<file path="src/rtl/div_unit_if.sv">
// div_unit_if: start/busy/valid handshake bundle between the execute stage
// and the iterative divider.
//   i_start   start request, sampled only while o_busy is low
//   i_funct3  100 DIV, 101 DIVU, 110 REM, 111 REMU (bit0 = unsigned)
//   i_op1     dividend
//   i_op2     divisor
//   i_flush   synchronous abort (pipeline flush)
//   o_busy    operation in progress
//   o_valid   one-cycle result-ready pulse
//   o_div     quotient, held until the next result write
//   o_rem     remainder, held until the next result write
// master = issuing pipeline side, slave = divider.
interface div_unit_if #(
    parameter int XLEN = 32
);
    logic            i_start;
    logic [2:0]      i_funct3;
    logic [XLEN-1:0] i_op1;
    logic [XLEN-1:0] i_op2;
    logic            i_flush;
    logic            o_busy;
    logic            o_valid;
    logic [XLEN-1:0] o_div;
    logic [XLEN-1:0] o_rem;

    modport master (
        output i_start, i_funct3, i_op1, i_op2, i_flush,
        input  o_busy, o_valid, o_div, o_rem
    );

    modport slave (
        input  i_start, i_funct3, i_op1, i_op2, i_flush,
        output o_busy, o_valid, o_div, o_rem
    );
endinterface

</file>
<file path="src/rtl/div_unit.sv">
// div_unit: iterative radix-2 restoring divider for RV32M DIV/DIVU/REM/REMU.
// One quotient bit per cycle; divide-by-zero and signed overflow resolve in
// a single cycle without leaving IDLE.
// Ports:
//   i_clk    core clock, rising edge
//   i_reset  asynchronous, active-high reset
//   bus      div_unit_if.slave handshake/operand/result bundle
// Timing (start accepted at edge T): o_busy high T+1..T+33, o_valid in T+34;
// special cases give o_valid in T+1 with o_busy never raised.
module div_unit #(
    parameter int XLEN = 32
) (
    input  logic       i_clk,
    input  logic       i_reset,
    div_unit_if.slave  bus
);
    localparam int CW = $clog2(XLEN);
    localparam logic [XLEN-1:0] MIN_NEG = {1'b1, {(XLEN-1){1'b0}}};

    typedef enum logic [1:0] {IDLE, CALC, FIX} state_t;

    state_t          state, state_next;
    logic [CW-1:0]   cnt;
    logic [XLEN-1:0] dvd;      // dividend magnitude; quotient bits shift in at the bottom
    logic [XLEN-1:0] dsr;      // divisor magnitude
    logic [XLEN-1:0] prem;     // partial remainder
    logic            neg_q;
    logic            neg_r;
    logic [XLEN-1:0] div_r;
    logic [XLEN-1:0] rem_r;
    logic            valid_r;

    // Only bit0 of funct3 distinguishes the operations here.
    logic unused_funct3;
    assign unused_funct3 = ^bus.i_funct3[2:1];

    logic            is_signed;
    logic [XLEN-1:0] abs1, abs2;
    logic            div_zero, sgn_ovf;
    logic [XLEN:0]   trial;

    assign is_signed = ~bus.i_funct3[0];
    assign abs1      = (is_signed && bus.i_op1[XLEN-1]) ? -bus.i_op1 : bus.i_op1;
    assign abs2      = (is_signed && bus.i_op2[XLEN-1]) ? -bus.i_op2 : bus.i_op2;
    assign div_zero  = (bus.i_op2 == '0);
    assign sgn_ovf   = is_signed && (bus.i_op1 == MIN_NEG) && (bus.i_op2 == '1);
    // prem < dsr always holds, so {prem, next bit} - dsr fits in XLEN+1 bits
    // and the top bit alone tells whether the subtraction succeeded.
    assign trial     = {prem, dvd[XLEN-1]} - {1'b0, dsr};

    logic load, spec_wr, fix_wr;

    always_comb begin
        state_next = state;
        load       = 1'b0;
        spec_wr    = 1'b0;
        fix_wr     = 1'b0;
        if (bus.i_flush) begin
            state_next = IDLE;
        end else begin
            unique case (state)
                IDLE: begin
                    if (bus.i_start) begin
                        if (div_zero || sgn_ovf) begin
                            spec_wr = 1'b1;
                        end else begin
                            load       = 1'b1;
                            state_next = CALC;
                        end
                    end
                end
                CALC: begin
                    if (cnt == '0) state_next = FIX;
                end
                FIX: begin
                    fix_wr     = 1'b1;
                    state_next = IDLE;
                end
                default: state_next = IDLE;
            endcase
        end
    end

    always_ff @(posedge i_clk or posedge i_reset) begin
        if (i_reset) state <= IDLE;
        else         state <= state_next;
    end

    always_ff @(posedge i_clk or posedge i_reset) begin
        if (i_reset) begin
            cnt     <= '0;
            dvd     <= '0;
            dsr     <= '0;
            prem    <= '0;
            neg_q   <= 1'b0;
            neg_r   <= 1'b0;
            div_r   <= '0;
            rem_r   <= '0;
            valid_r <= 1'b0;
        end else begin
            valid_r <= spec_wr | fix_wr;
            if (spec_wr) begin
                if (div_zero) begin
                    div_r <= '1;
                    rem_r <= bus.i_op1;
                end else begin
                    div_r <= MIN_NEG;
                    rem_r <= '0;
                end
            end
            if (load) begin
                dvd   <= abs1;
                dsr   <= abs2;
                prem  <= '0;
                cnt   <= CW'(XLEN - 1);
                neg_q <= is_signed & (bus.i_op1[XLEN-1] ^ bus.i_op2[XLEN-1]);
                neg_r <= is_signed & bus.i_op1[XLEN-1];
            end
            if (state == CALC && !bus.i_flush) begin
                if (!trial[XLEN]) begin
                    prem <= trial[XLEN-1:0];
                    dvd  <= {dvd[XLEN-2:0], 1'b1};
                end else begin
                    prem <= {prem[XLEN-2:0], dvd[XLEN-1]};
                    dvd  <= {dvd[XLEN-2:0], 1'b0};
                end
                cnt <= cnt - 1'b1;
            end
            if (fix_wr) begin
                div_r <= neg_q ? -dvd : dvd;
                rem_r <= neg_r ? -prem : prem;
            end
        end
    end

    assign bus.o_busy  = (state != IDLE);
    assign bus.o_valid = valid_r;
    assign bus.o_div   = div_r;
    assign bus.o_rem   = rem_r;
endmodule

</file>
<file path="src/flat_wrapper.sv">
// flat-port wrapper written by rule: the top's interface ports become plain ports
module div_unit_flat 
#(
    parameter int XLEN = 32
)
  (i_clk, i_reset, bus_i_start, bus_i_funct3, bus_i_op1, bus_i_op2, bus_i_flush, bus_o_busy, bus_o_valid, bus_o_div, bus_o_rem);
  div_unit_if #(.XLEN(XLEN)) bus_i ();
  input  logic i_clk;
  input  logic i_reset;
  input wire logic [$bits(bus_i.i_start)-1:0] bus_i_start;
  input wire logic [$bits(bus_i.i_funct3)-1:0] bus_i_funct3;
  input wire logic [$bits(bus_i.i_op1)-1:0] bus_i_op1;
  input wire logic [$bits(bus_i.i_op2)-1:0] bus_i_op2;
  input wire logic [$bits(bus_i.i_flush)-1:0] bus_i_flush;
  output wire logic [$bits(bus_i.o_busy)-1:0] bus_o_busy;
  output wire logic [$bits(bus_i.o_valid)-1:0] bus_o_valid;
  output wire logic [$bits(bus_i.o_div)-1:0] bus_o_div;
  output wire logic [$bits(bus_i.o_rem)-1:0] bus_o_rem;
  assign bus_i.i_start = bus_i_start;
  assign bus_i.i_funct3 = bus_i_funct3;
  assign bus_i.i_op1 = bus_i_op1;
  assign bus_i.i_op2 = bus_i_op2;
  assign bus_i.i_flush = bus_i_flush;
  assign bus_o_busy = bus_i.o_busy;
  assign bus_o_valid = bus_i.o_valid;
  assign bus_o_div = bus_i.o_div;
  assign bus_o_rem = bus_i.o_rem;
  div_unit #(.XLEN(XLEN)) u_core (.i_clk(i_clk), .i_reset(i_reset), .bus(bus_i));
endmodule
</file>
<file path="config.mk">
export PLATFORM = asap7
export DESIGN_NAME = div_unit_flat
export DESIGN_NICKNAME = d
export VERILOG_FILES = /design/src/rtl/div_unit_if.sv /design/src/rtl/div_unit.sv /design/src/flat_wrapper.sv
export SDC_FILE = /design/constraint.sdc
export NUM_CORES = 1
export LEC_CHECK = 0
export ABC_CLOCK_PERIOD_IN_PS = 1030
export BUFFER_PORTS_ARGS = -buffer_cell BUFx2_ASAP7_75t_R
export CAP_MARGIN = 15
export CORE_ASPECT_RATIO = 0.75
export CORE_MARGIN = 2
export CORE_UTILIZATION = 35
export CORNER = WC
export CTS_CLUSTER_DIAMETER = 5
export DETAILED_ROUTE_END_ITERATION = 12
export GPL_TIMING_DRIVEN = 0
export PLACE_DENSITY = 0.66
export SETUP_SLACK_MARGIN = 2.0
export SYNTH_ARGS = -nofsm -noshare
export SYNTH_HDL_FRONTEND = slang
export SYNTH_SLANG_ARGS = --single-unit
</file>
<file path="constraint.sdc">
# times in ps, capacitances in fF
create_clock -name i_clk -period 1030 [get_ports i_clk]
set_clock_uncertainty 10 [all_clocks]
set_input_delay 206 -clock i_clk [delete_from_list [all_inputs] [get_ports i_clk]]
set_output_delay 206 -clock i_clk [all_outputs]
set_load 0.5 [all_outputs]
</file>
==> summary.md, run 1 <==
| Metric | Value |
|---|---|
| Worst path required time | `1089 ps` |
| GPL Wtd Cong | `just under 0.6` |
| RSZ-0062 raised after global routing | `no` |
| DRC | `0` |
| Rows | `74` |
| Slew at the pin closest to its max-slew limit | `around 160 ps` |
| Wire length per cell | `2.74 um` |
| Cell Count, Final, Fillers Out | `around 1900` |
| Max VDD drop | `1.94 mV` |
| Peak Freq | `1140 MHz` |
| Critical path class | `input pin to flip-flop` |
| Critical Path AT | `936 ps` |
| H-tree Lvls | `4` |
| Initial Utilization | `between 30% and 40%` |
| Die area | `between 700 and 800 um^2` |
| Most common cell after layout, fill and taps aside | `BUFx2` |
| WP buf/inv | `2` |
| Total track usage | `~8.0%` |
| Fin area | `approximately 220 um^2` |
| Syn-to-layout area delta | `16.1%` |
| Final hold violations | `0` |
| Sequential area share after synthesis | `between 30% and 40%` |
| Synth Instances | `1366` |
| Commonest non-fill, non-tap cells in the layout | `211 x BUFx2, 170 x DFFASRHQNx1, 170 x TIEHIx1` |
| Pwr Total | `about 0.8 mW` |
| Initial DRC Count | `469` |
| HP Class | `flip-flop to flip-flop` |
| Relative slew slack | `between 50% and 60%` |
| TritonCTS clock tree | `built` |
| Final setup TNS | `0 ps` |
| Placed Area | `215 um^2` |
| Post-synthesis register bit count | `170` |
| CP Cell Sequence | `BUFx2 > OR4x1 > OR5x1 > OR4x1 > OR4x1 > NOR2x1 > AOI21x1 > AO21x1 > BUFx2 > OA22x2 > OAI21x1` |
| # clock sinks | `between 150 and 200` |
| Final setup fails | `0` |
| Ys Warns | `1` |
| Root Driver | `BUFx8` |
| CP most frequent cell | `OR4x1` |
| Yosys cell types | `39` |
| Top FF cell, synth | `DFFASRHQNx1` |
| Skew-Pair Late Insertion Delay | `between 100 and 150 ps` |
| Largest net degree at the start of global routing | `52` |
| Vias after detailed routing | `roughly 15000` |
| Period utilization | `between 80 and 90%` |
| Clk slew on worst S/H paths | `20 ps` |
| Number of global-route vias before repair | `~13000` |
| Outcome | `finished, final reports clean` |
| Hold_buf cts | `0` |
| Static leakage | `2550 nW` |
| Fraction of layout cells with a size suffix above 1 | `approximately 45%` |
| First-pass DRT Iterations | `4` |
| Die height | `approximately 24 um` |
| Number of nets at the end of the flow | `about 1800` |
| FFs w/ async S/R, synth | `100%` |
| Port bufs | `about 130` |
| Final ANT Viol Nets | `0` |
| Slowest cell on the critical path | `OR5x1` |
| Total CTS buffers | `17` |
| Post-CTS sizing | `0` |
| DP HPWL | `around 4.2 mm` |
| Mean area per synthesized cell | `~0.14 um^2` |
| Die X | `about 31 um` |
| Post-layout util | `41.3%` |
| Worst-path maximum fanout | `10` |
| CP peak stage delay | `roughly 100 ps` |
| Endpoint class of the critical path | `flip-flop` |
| Startpoint Class | `input pin` |
| Ant diodes | `0` |
| Vias per std cell | `7.92` |
| Max-slew violations | `0` |
| Crit path max-delay family | `simple AND/OR/NAND/NOR gates` |
| Placed cells | `roughly 1900` |
| GRT overflow | `0` |
| Final min period | `877 ps` |
| I/O pin count | `~140` |
| Cell Pwr Density | `approximately 3500 mW/mm^2` |
| Clock Path Buffers | `2` |
| WL final | `about 5.2 mm` |
| First-pass GRT wire length | `around 7.6 mm` |
| Mapped Area | `between 150 and 200 um^2` |
| Setup repair bufs after CTS | `0` |
| MaxCap Viol Count | `0` |
| Core area | `approximately 540 um^2` |
[metal layers]
metal	wire (um)	GRT usage, %
M3	2210	13.8
M4	682	3.15
M7	0	0
M2	2050	20.2
M6	0	0
M5	230	2.51
[layout make-up]
| type | count | area [um^2] |
|---|---|---|
| Timing Repair Buffer | 136 | 10.9 |
| Tie cell | 170 | 7.44 |
| Tap cell | 186 | 5.42 |
| Sequential cell | 170 | 64.4 |
| Inverter | 126 | 5.60 |
| Clock inverter | 8 | 0.685 |
| Buffer | 83 | 6.17 |
| Clock buffer | 23 | 6.37 |
| Fill cell | 2596 | 316 |
| Multi-Input combinational cell | 986 | 116 |
[sequential cells by signal (all words and copies together) (netlist names)]
signal              count
u_core.bus.o_div       32
u_core.bus.o_rem       32
u_core.dsr             32
u_core.dvd             32
u_core.prem            32
u_core.cnt              5
u_core.state            2
u_core.bus.o_valid      1
u_core.neg_q            1
u_core.neg_r            1
[logic make-up after synthesis]
group           synth area share [%]
compound gates                  26.6
other cells                   0.0228
simple gates                    16.2
fa+ha+maj                       1.13
xor+xnor                        16.3
flops                           33.6
buf+inv                         6.10
[path summary, 6_finish.rpt]
check	start	end	slack, ps	depth (start not counted)
max	bus_i_op1[0]	u_core.dvd[26]$_DFFE_PP0P_	153	11
min	u_core.bus.o_div[7]$_DFFE_PP0P_	u_core.bus.o_div[7]$_DFFE_PP0P_	72	1
max reg2reg	u_core.prem[0]$_DFFE_PP0P_	u_core.prem[27]$_DFFE_PP0P_	170	12
min reg2reg	u_core.bus.o_div[7]$_DFFE_PP0P_	u_core.bus.o_div[7]$_DFFE_PP0P_	72	1
max in group asynchronous	i_reset	u_core.prem[3]$_DFFE_PP0P_	762	3
min in group asynchronous	i_reset	u_core.bus.o_rem[30]$_DFFE_PP0P_	99	2
[cells in the mapped netlist (20+ instances only)]
| master | number | share of area, % |
|---|---|---|
| AND2x2 | 93 | 4.2 |
| OA21x2 | 106 | 5.6 |
| AO22x1 | 20 | 1.4 |
| OA22x2 | 30 | 2.3 |
| AND3x1 | 45 | 2.1 |
| OR2x2 | 23 | 1.0 |
| AOI21x1 | 27 | 1.6 |
| XNOR2x2 | 151 | 13 |
| INVx1 | 125 | 2.9 |
| OA211x2 | 33 | 2.0 |
| AND4x1 | 24 | 1.3 |
| DFFASRHQNx1 | 170 | 34 |
| OAI21x1 | 35 | 2.1 |
| AO21x1 | 102 | 4.7 |
| AO221x1 | 62 | 4.7 |
| NOR2x1 | 29 | 1.3 |
| OR3x1 | 31 | 1.4 |
| BUFx2 | 77 | 2.9 |
| XOR2x2 | 44 | 3.7 |
| NAND2x1 | 54 | 2.5 |
[power by group]
group / internal [mW] / switching (mW) / total [mW]
logic: 0.226 / 0.187 / 0.415
clock network: 0.106 / 0.0666 / 0.172
registers: 0.153 / 0.0403 / 0.194
[per-stage QoR]
step                      setup WS (ps)  hold WS [ps]
after CTS                           179          73.4
after global placement             69.2          73.5
after floorplan                     198          70.2
final                               153          72.4
after detailed placement           65.3          73.5
after global routing                148          75.9
(Power assumes the default switching activity.)
==> run 2, diff against run 1 <==
Settings changed: BUFFER_PORTS_ARGS -buffer_cell BUFx2_ASAP7_75t_R to -buffer_cell BUFx4_ASAP7_75t_R.
==> run 2 against run 1 <==
Against the previous run:
- final cell count is essentially flat
- worst setup slack lost 8.5 ps
- critical path type unchanged
- sequential power is essentially flat
- via count is essentially flat
- combinational power is essentially flat
- die area is the same
==> summary.md, run 2 (synthesized netlist as in run 1, its figures left out) <==
| Metric | Value |
|---|---|
| Setup repair bufs after CTS | `0 (unchanged)` |
| Endpoint class of the critical path | `flip-flop (unchanged)` |
| Outcome | `finished, final reports clean (unchanged)` |
| Fraction of layout cells with a size suffix above 1 | `44.6% (about the same)` |
| Clk slew on worst S/H paths | `19 ps (was 20 ps)` |
| Relative slew slack | `52.7% (was 50.5%)` |
| Number of nets at the end of the flow | `1762 (unchanged)` |
| Vias per std cell | `7.91 (was 7.92)` |
| Wire length per cell | `2.77 um (was 2.74 um)` |
| Ant diodes | `0 (unchanged)` |
| HP Class | `flip-flop to flip-flop (unchanged)` |
| GRT overflow | `0 (unchanged)` |
| DP HPWL | `4.26 mm (was 4.20 mm)` |
| Period utilization | `86.0% (was 85.1%)` |
| Placed Area | `219 um^2 (was 215 um^2)` |
| Final setup TNS | `0 ps (unchanged)` |
| MaxCap Viol Count | `0 (unchanged)` |
| Peak Freq | `1130 MHz (was 1140 MHz)` |
| Die height | `24.3 um (unchanged)` |
| H-tree Lvls | `4 (unchanged)` |
| Max VDD drop | `1.69 mV (was 1.94 mV)` |
| Worst path required time | `1090 ps (was 1089 ps)` |
| Critical Path AT | `946 ps (was 936 ps)` |
| Cell Count, Final, Fillers Out | `1889 (was 1888)` |
| Worst-path maximum fanout | `10 (unchanged)` |
| First-pass GRT wire length | `7.70 mm (was 7.57 mm)` |
| Largest net degree at the start of global routing | `52 (unchanged)` |
| Rows | `74 (unchanged)` |
| Crit path max-delay family | `simple AND/OR/NAND/NOR gates (unchanged)` |
| RSZ-0062 raised after global routing | `no (unchanged)` |
| Final ANT Viol Nets | `0 (unchanged)` |
| WL final | `5.24 mm (was 5.17 mm)` |
| Root Driver | `BUFx8 (unchanged)` |
| Total CTS buffers | `17 (unchanged)` |
| Pre-CTS WS | `51.8 ps (was 65.3 ps)` |
| CP Cell Sequence | `BUFx4 > OR5x1 > OR5x1 > OR3x1 > OR3x1 > BUFx3 > NOR3x2 > AOI21x1 > AO21x1 > BUFx2 > OA22x2 > OAI21x1 (was BUFx2 > OR4x1 > OR5x1 > OR4x1 > OR4x1 > NOR2x1 > AOI21x1 > AO21x1 > BUFx2 > OA22x2 > OAI21x1)` |
| Final min period | `885 ps (was 877 ps)` |
| Vias after detailed routing | `14947 (was 14956)` |
| WP buf/inv | `3 (was 2)` |
| Syn-to-layout area delta | `18.3% (was 16.1%)` |
| Initial Utilization | `35.6% (unchanged)` |
| Final hold violations | `0 (unchanged)` |
| Hold_buf cts | `0 (unchanged)` |
| Post-CTS sizing | `0 (unchanged)` |
| Fin area | `227 um^2 (was 223 um^2)` |
| First-pass DRT Iterations | `4 (unchanged)` |
| Critical path class | `input pin to flip-flop (unchanged)` |
| # clock sinks | `170 (unchanged)` |
| Placed cells | `1857 (unchanged)` |
| Commonest non-fill, non-tap cells in the layout | `170 x DFFASRHQNx1, 170 x TIEHIx1, 151 x XNOR2x2 (was 211 x BUFx2, 170 x DFFASRHQNx1, 170 x TIEHIx1)` |
| Slowest cell on the critical path | `OR5x1 (unchanged)` |
| Final worst slack | `145 ps (was 153 ps)` |
| CP peak stage delay | `93 ps (was 103 ps)` |
| Die X | `31.0 um (unchanged)` |
| Cell Pwr Density | `3480 mW/mm^2 (was 3510 mW/mm^2)` |
| Number of global-route vias before repair | `12983 (was 12672)` |
| Startpoint Class | `input pin (unchanged)` |
| Port bufs | `133 (unchanged)` |
| Clock Path Buffers | `2 (unchanged)` |
| Post-layout util | `42.1% (was 41.3%)` |
| Final setup fails | `0 (unchanged)` |
| Skew-Pair Late Insertion Delay | `118 ps (about the same)` |
| TritonCTS clock tree | `built (unchanged)` |
| DRC | `0 (unchanged)` |
| Die area | `753 um^2 (unchanged)` |
| Total track usage | `8.19% (was 8.03%)` |
| Slew at the pin closest to its max-slew limit | `151 ps (was 158 ps)` |
| Max-slew violations | `0 (unchanged)` |
| Static leakage | `2710 nW (was 2550 nW)` |
| Core area | `538 um^2 (unchanged)` |
| Fillers | `2629 (was 2596)` |
| R2R Setup Slk | `168 ps (was 170 ps)` |
| Initial DRC Count | `472 (was 469)` |
| I/O pin count | `137 (unchanged)` |
| GPL Wtd Cong | `0.595 (was 0.594)` |
## run 2: path summary, 6_finish.rpt
check                                                startpoint                                to  cells after the start
max in group asynchronous                               i_reset   u_core.bus.o_rem[2]$_DFFE_PP0P_                      4
worst min-delay path            u_core.bus.o_div[9]$_DFFE_PP0P_   u_core.bus.o_div[9]$_DFFE_PP0P_                      1
min in group asynchronous                               i_reset  u_core.bus.o_rem[27]$_DFFE_PP0P_                      2
worst max register to register       u_core.prem[0]$_DFFE_PP0P_       u_core.prem[27]$_DFFE_PP0P_                     12
worst min register to register  u_core.bus.o_div[9]$_DFFE_PP0P_   u_core.bus.o_div[9]$_DFFE_PP0P_                      1
worst max-delay path                               bus_i_op2[4]        u_core.dvd[26]$_DFFE_PP0P_                     12
## run 2: metal layers
| metal | GRT usage (%) | part of all wire [%] | vias up | wire length (um) |
|---|---|---|---|---|
| M7 | 0 | 0 | - | 0 |
| M6 | 0 | 0.019 | 2 | 1 |
| M5 | 2.48 | 4.0 | 6 | 212 |
| M4 | 3.08 | 14 | 165 | 725 |
| M3 | 14.5 | 43 | 1093 | 2270 |
| M2 | 20.3 | 39 | 8400 | 2030 |
| M1 | - | - | 5281 | - |
## run 2: power breakdown
part / internal, mW / switching [mW] / total (mW) / leakage (nW)
Sequential: 0.153 / 0.0405 / 0.194 / 379
Combinational: 0.228 / 0.188 / 0.418 / 2180
Clock: 0.113 / 0.0642 / 0.177 / 154
Total: 0.495 / 0.292 / 0.790 / 2710
## run 2: through the flow
step           hold WS (ps)  power [mW]
4_1_cts                74.0       0.788
5_1_grt                77.3       0.815
6_report               73.7       0.790
2_1_floorplan          70.2       0.550
3_5_place_dp           74.0       0.610
3_3_place_gp           73.5       0.606
## run 2: cell type report
type	count	area (um^2)	area share (%)
multi-input combinational	986	116	51.0
inverter	126	5.60	2.47
clock buffer	28	7.06	3.11
tie	170	7.44	3.28
tap	186	5.42	2.39
clock inverter	4	0.306	0.135
timing repair buffer	136	14.8	6.51
sequential	170	64.4	28.4
buffer	83	6.17	2.72
==> run 3, diff against run 2 <==
Settings changed: ABC_CLOCK_PERIOD_IN_PS 1030 to 880, PLACE_DENSITY 0.66 to 0.64, RECOVER_POWER from default to 50.
Clock period 1030 ps to 880 ps, I/O delays scaled along.
==> run 3 against run 2 <==
Against the previous run:
- the flow now finishes with violations (max-slew violations)
- largest cell class unchanged
- count of clock-buffer cells in the layout decreased by 4
- critical path type unchanged
- clock power increased by 10%
- critical path depth unchanged
- via count decreased by 0.41%
==> summary.md, run 3 (synthesized netlist as in run 1, its figures left out) <==
| Metric | Value |
|---|---|
| Final hold slack | `73.6 ps (was 73.7 ps)` |
| Root Driver | `BUFx8 (unchanged)` |
| Setup repair bufs after CTS | `0 (unchanged)` |
| Failing checks | `max-slew violations` |
| WL final | `5.20 mm (was 5.24 mm)` |
| R2R Setup Slk | `39 ps (was 168 ps)` |
| DRC | `0 (unchanged)` |
| Total track usage | `8.10% (was 8.19%)` |
| Peak Freq | `approximately 1200 MHz` |
| Number of global-route vias before repair | `12874 (was 12983)` |
| Final hold violations | `0 (unchanged)` |
| Startpoint Class | `input pin (unchanged)` |
| Core area | `538 um^2 (unchanged)` |
| GPL Wtd Cong | `0.590 (was 0.595)` |
| Worst-path maximum fanout | `10 (unchanged)` |
| Final min period | `~850 ps` |
| Period utilization | `96.8%` |
| Syn-to-layout area delta | `17.4% (was 18.3%)` |
| Largest net degree at the start of global routing | `53 (was 52)` |
| Final setup TNS | `0 ps (unchanged)` |
| Clock Path Buffers | `2 (unchanged)` |
| Max VDD drop | `2.48 mV (was 1.69 mV)` |
| Total CTS buffers | `17 (unchanged)` |
| Placed Area | `219 um^2 (about the same)` |
| Static leakage | `2680 nW (was 2710 nW)` |
| # clock sinks | `170 (unchanged)` |
| Ant diodes | `0 (unchanged)` |
| Clk slew on worst S/H paths | `19 ps (about the same)` |
| Wire length per cell | `2.76 um (was 2.77 um)` |
| Skew-Pair Late Insertion Delay | `119 ps (was 118 ps)` |
| Rows | `74 (unchanged)` |
| Initial DRC Count | `432 (was 472)` |
| Die height | `24.3 um (unchanged)` |
| Vias after detailed routing | `14886 (was 14947)` |
| I/O pin count | `137 (unchanged)` |
| Initial Utilization | `35.6% (unchanged)` |
| Slew at the pin closest to its max-slew limit | `392 ps (was 151 ps)` |
| GRT overflow | `0 (unchanged)` |
| First-pass GRT wire length | `7.62 mm (was 7.70 mm)` |
| Die area | `753 um^2 (unchanged)` |
| Final setup fails | `0 (unchanged)` |
| Cell Pwr Density | `4040 mW/mm^2 (was 3480 mW/mm^2)` |
| Worst path required time | `941 ps (was 1090 ps)` |
| Endpoint class of the critical path | `flip-flop (unchanged)` |
| Placed cells | `1857 (unchanged)` |
| Hold_buf cts | `0 (unchanged)` |
| Die X | `31.0 um (unchanged)` |
| Reg2reg path depth | `12 (unchanged)` |
| DP HPWL | `4.23 mm (was 4.26 mm)` |
| Post-CTS sizing | `0 (unchanged)` |
| Reg-to-Reg End | `u_core.prem[22]$_DFFE_PP0P_ (was u_core.prem[27]$_DFFE_PP0P_)` |
| Vias per std cell | `7.89 (was 7.91)` |
| Outcome | `finished, violations left (was finished, final reports clean)` |
| Worst setup path startpoint | `bus_i_op2[3] (was bus_i_op2[4])` |
| Crit path to | `u_core.dvd[24]$_DFFE_PP0P_ (was u_core.dvd[26]$_DFFE_PP0P_)` |
| RSZ-0062 raised after global routing | `no (unchanged)` |
| Port bufs | `133 (unchanged)` |
| HP Start | `u_core.bus.o_div[9]$_DFFE_PP0P_ (unchanged)` |
| MaxCap Viol Count | `0 (unchanged)` |
| Number of nets at the end of the flow | `1762 (unchanged)` |
| Commonest non-fill, non-tap cells in the layout | `170 x DFFASRHQNx1, 170 x TIEHIx1, 151 x XNOR2x2 (unchanged)` |
| Relative slew slack | `-22.4% (was 52.7%)` |
| Final ANT Viol Nets | `0 (unchanged)` |
| Fillers | `2698 (was 2629)` |
| Fraction of layout cells with a size suffix above 1 | `44.6% (about the same)` |
| HP Class | `flip-flop to flip-flop (unchanged)` |
| First-pass DRT Iterations | `4 (unchanged)` |
| H-tree Lvls | `4 (unchanged)` |
| Critical path class | `input pin to flip-flop (unchanged)` |
| Reg-to-Reg Start | `u_core.dvd[31]$_DFFE_PP0P_ (was u_core.prem[0]$_DFFE_PP0P_)` |
| TritonCTS clock tree | `built (unchanged)` |
| Fin area | `225 um^2 (was 227 um^2)` |
| Max-slew violations | `156 (was 0)` |
| Critical Path AT | `913 ps (was 946 ps)` |
| Cell Count, Final, Fillers Out | `1887 (was 1889)` |
-- run 3: per-stage QoR --
step	total power, mW	setup slack, ps	utilization (%)
final	0.908	28.4	41.8
after detailed placement	0.714	-70.4	40.8
after global placement	0.710	-63.2	40.5
after global routing	0.939	14.7	41.8
after CTS	0.909	24.0	42.0
after floorplan	0.643	78.2	-
-- run 3: critical path, stage by stage --
cell	delay, ps
BUFx4	38
OR5x1	88
OR5x1	93
OR3x1	79
OR3x1	55
BUFx3	43
NOR3x2	40
AOI21x1	62
AO21x1	82
BUFx2	77
OA22x2	55
OAI21x1	12
-- run 3: how the worst min path moves through the flow --
stage	to	slack, ps	depth (start not counted)
3_3_place_gp	u_core.bus.o_div[6]$_DFFE_PP0P_	74	1
3_5_place_dp	u_core.bus.o_div[6]$_DFFE_PP0P_	75	1
4_1_cts	u_core.bus.o_rem[27]$_DFFE_PP0P_	64	2
2_1_floorplan	u_core.bus.o_div[31]$_DFFE_PP0P_	70	1
5_1_grt	u_core.bus.o_div[2]$_DFFE_PP0P_	77	1
6_report	u_core.bus.o_div[9]$_DFFE_PP0P_	74	1
-- run 3: per-layer routing --
metal  vias up  wire, um  GRT usage, %
M7           -         0             0
M1        5279         -             -
M3        1037      2230          14.1
M6           0         0             0
M5           2       219          2.32
M4         131       650          3.07
M2        8437      2110          20.4
-- run 3: final cells by class --
| type | instances | area, um^2 | share of cell area, % |
|---|---|---|---|
| multi-input combinational | 986 | 116 | 51.3 |
| clock buffer | 24 | 6.28 | 2.79 |
| tie | 170 | 7.44 | 3.30 |
| clock inverter | 6 | 0.452 | 0.201 |
| timing repair buffer | 136 | 13.8 | 6.13 |
| buffer | 83 | 6.17 | 2.74 |
| inverter | 126 | 5.54 | 2.46 |
| tap | 186 | 5.42 | 2.41 |
| sequential | 170 | 64.4 | 28.6 |
-- run 3: report_power, final --
part	switching (mW)	leakage [nW]	total, mW	internal (mW)
clock network	0.0746	141	0.195	0.120
registers	0.0470	379	0.227	0.180
logic	0.218	2160	0.487	0.266
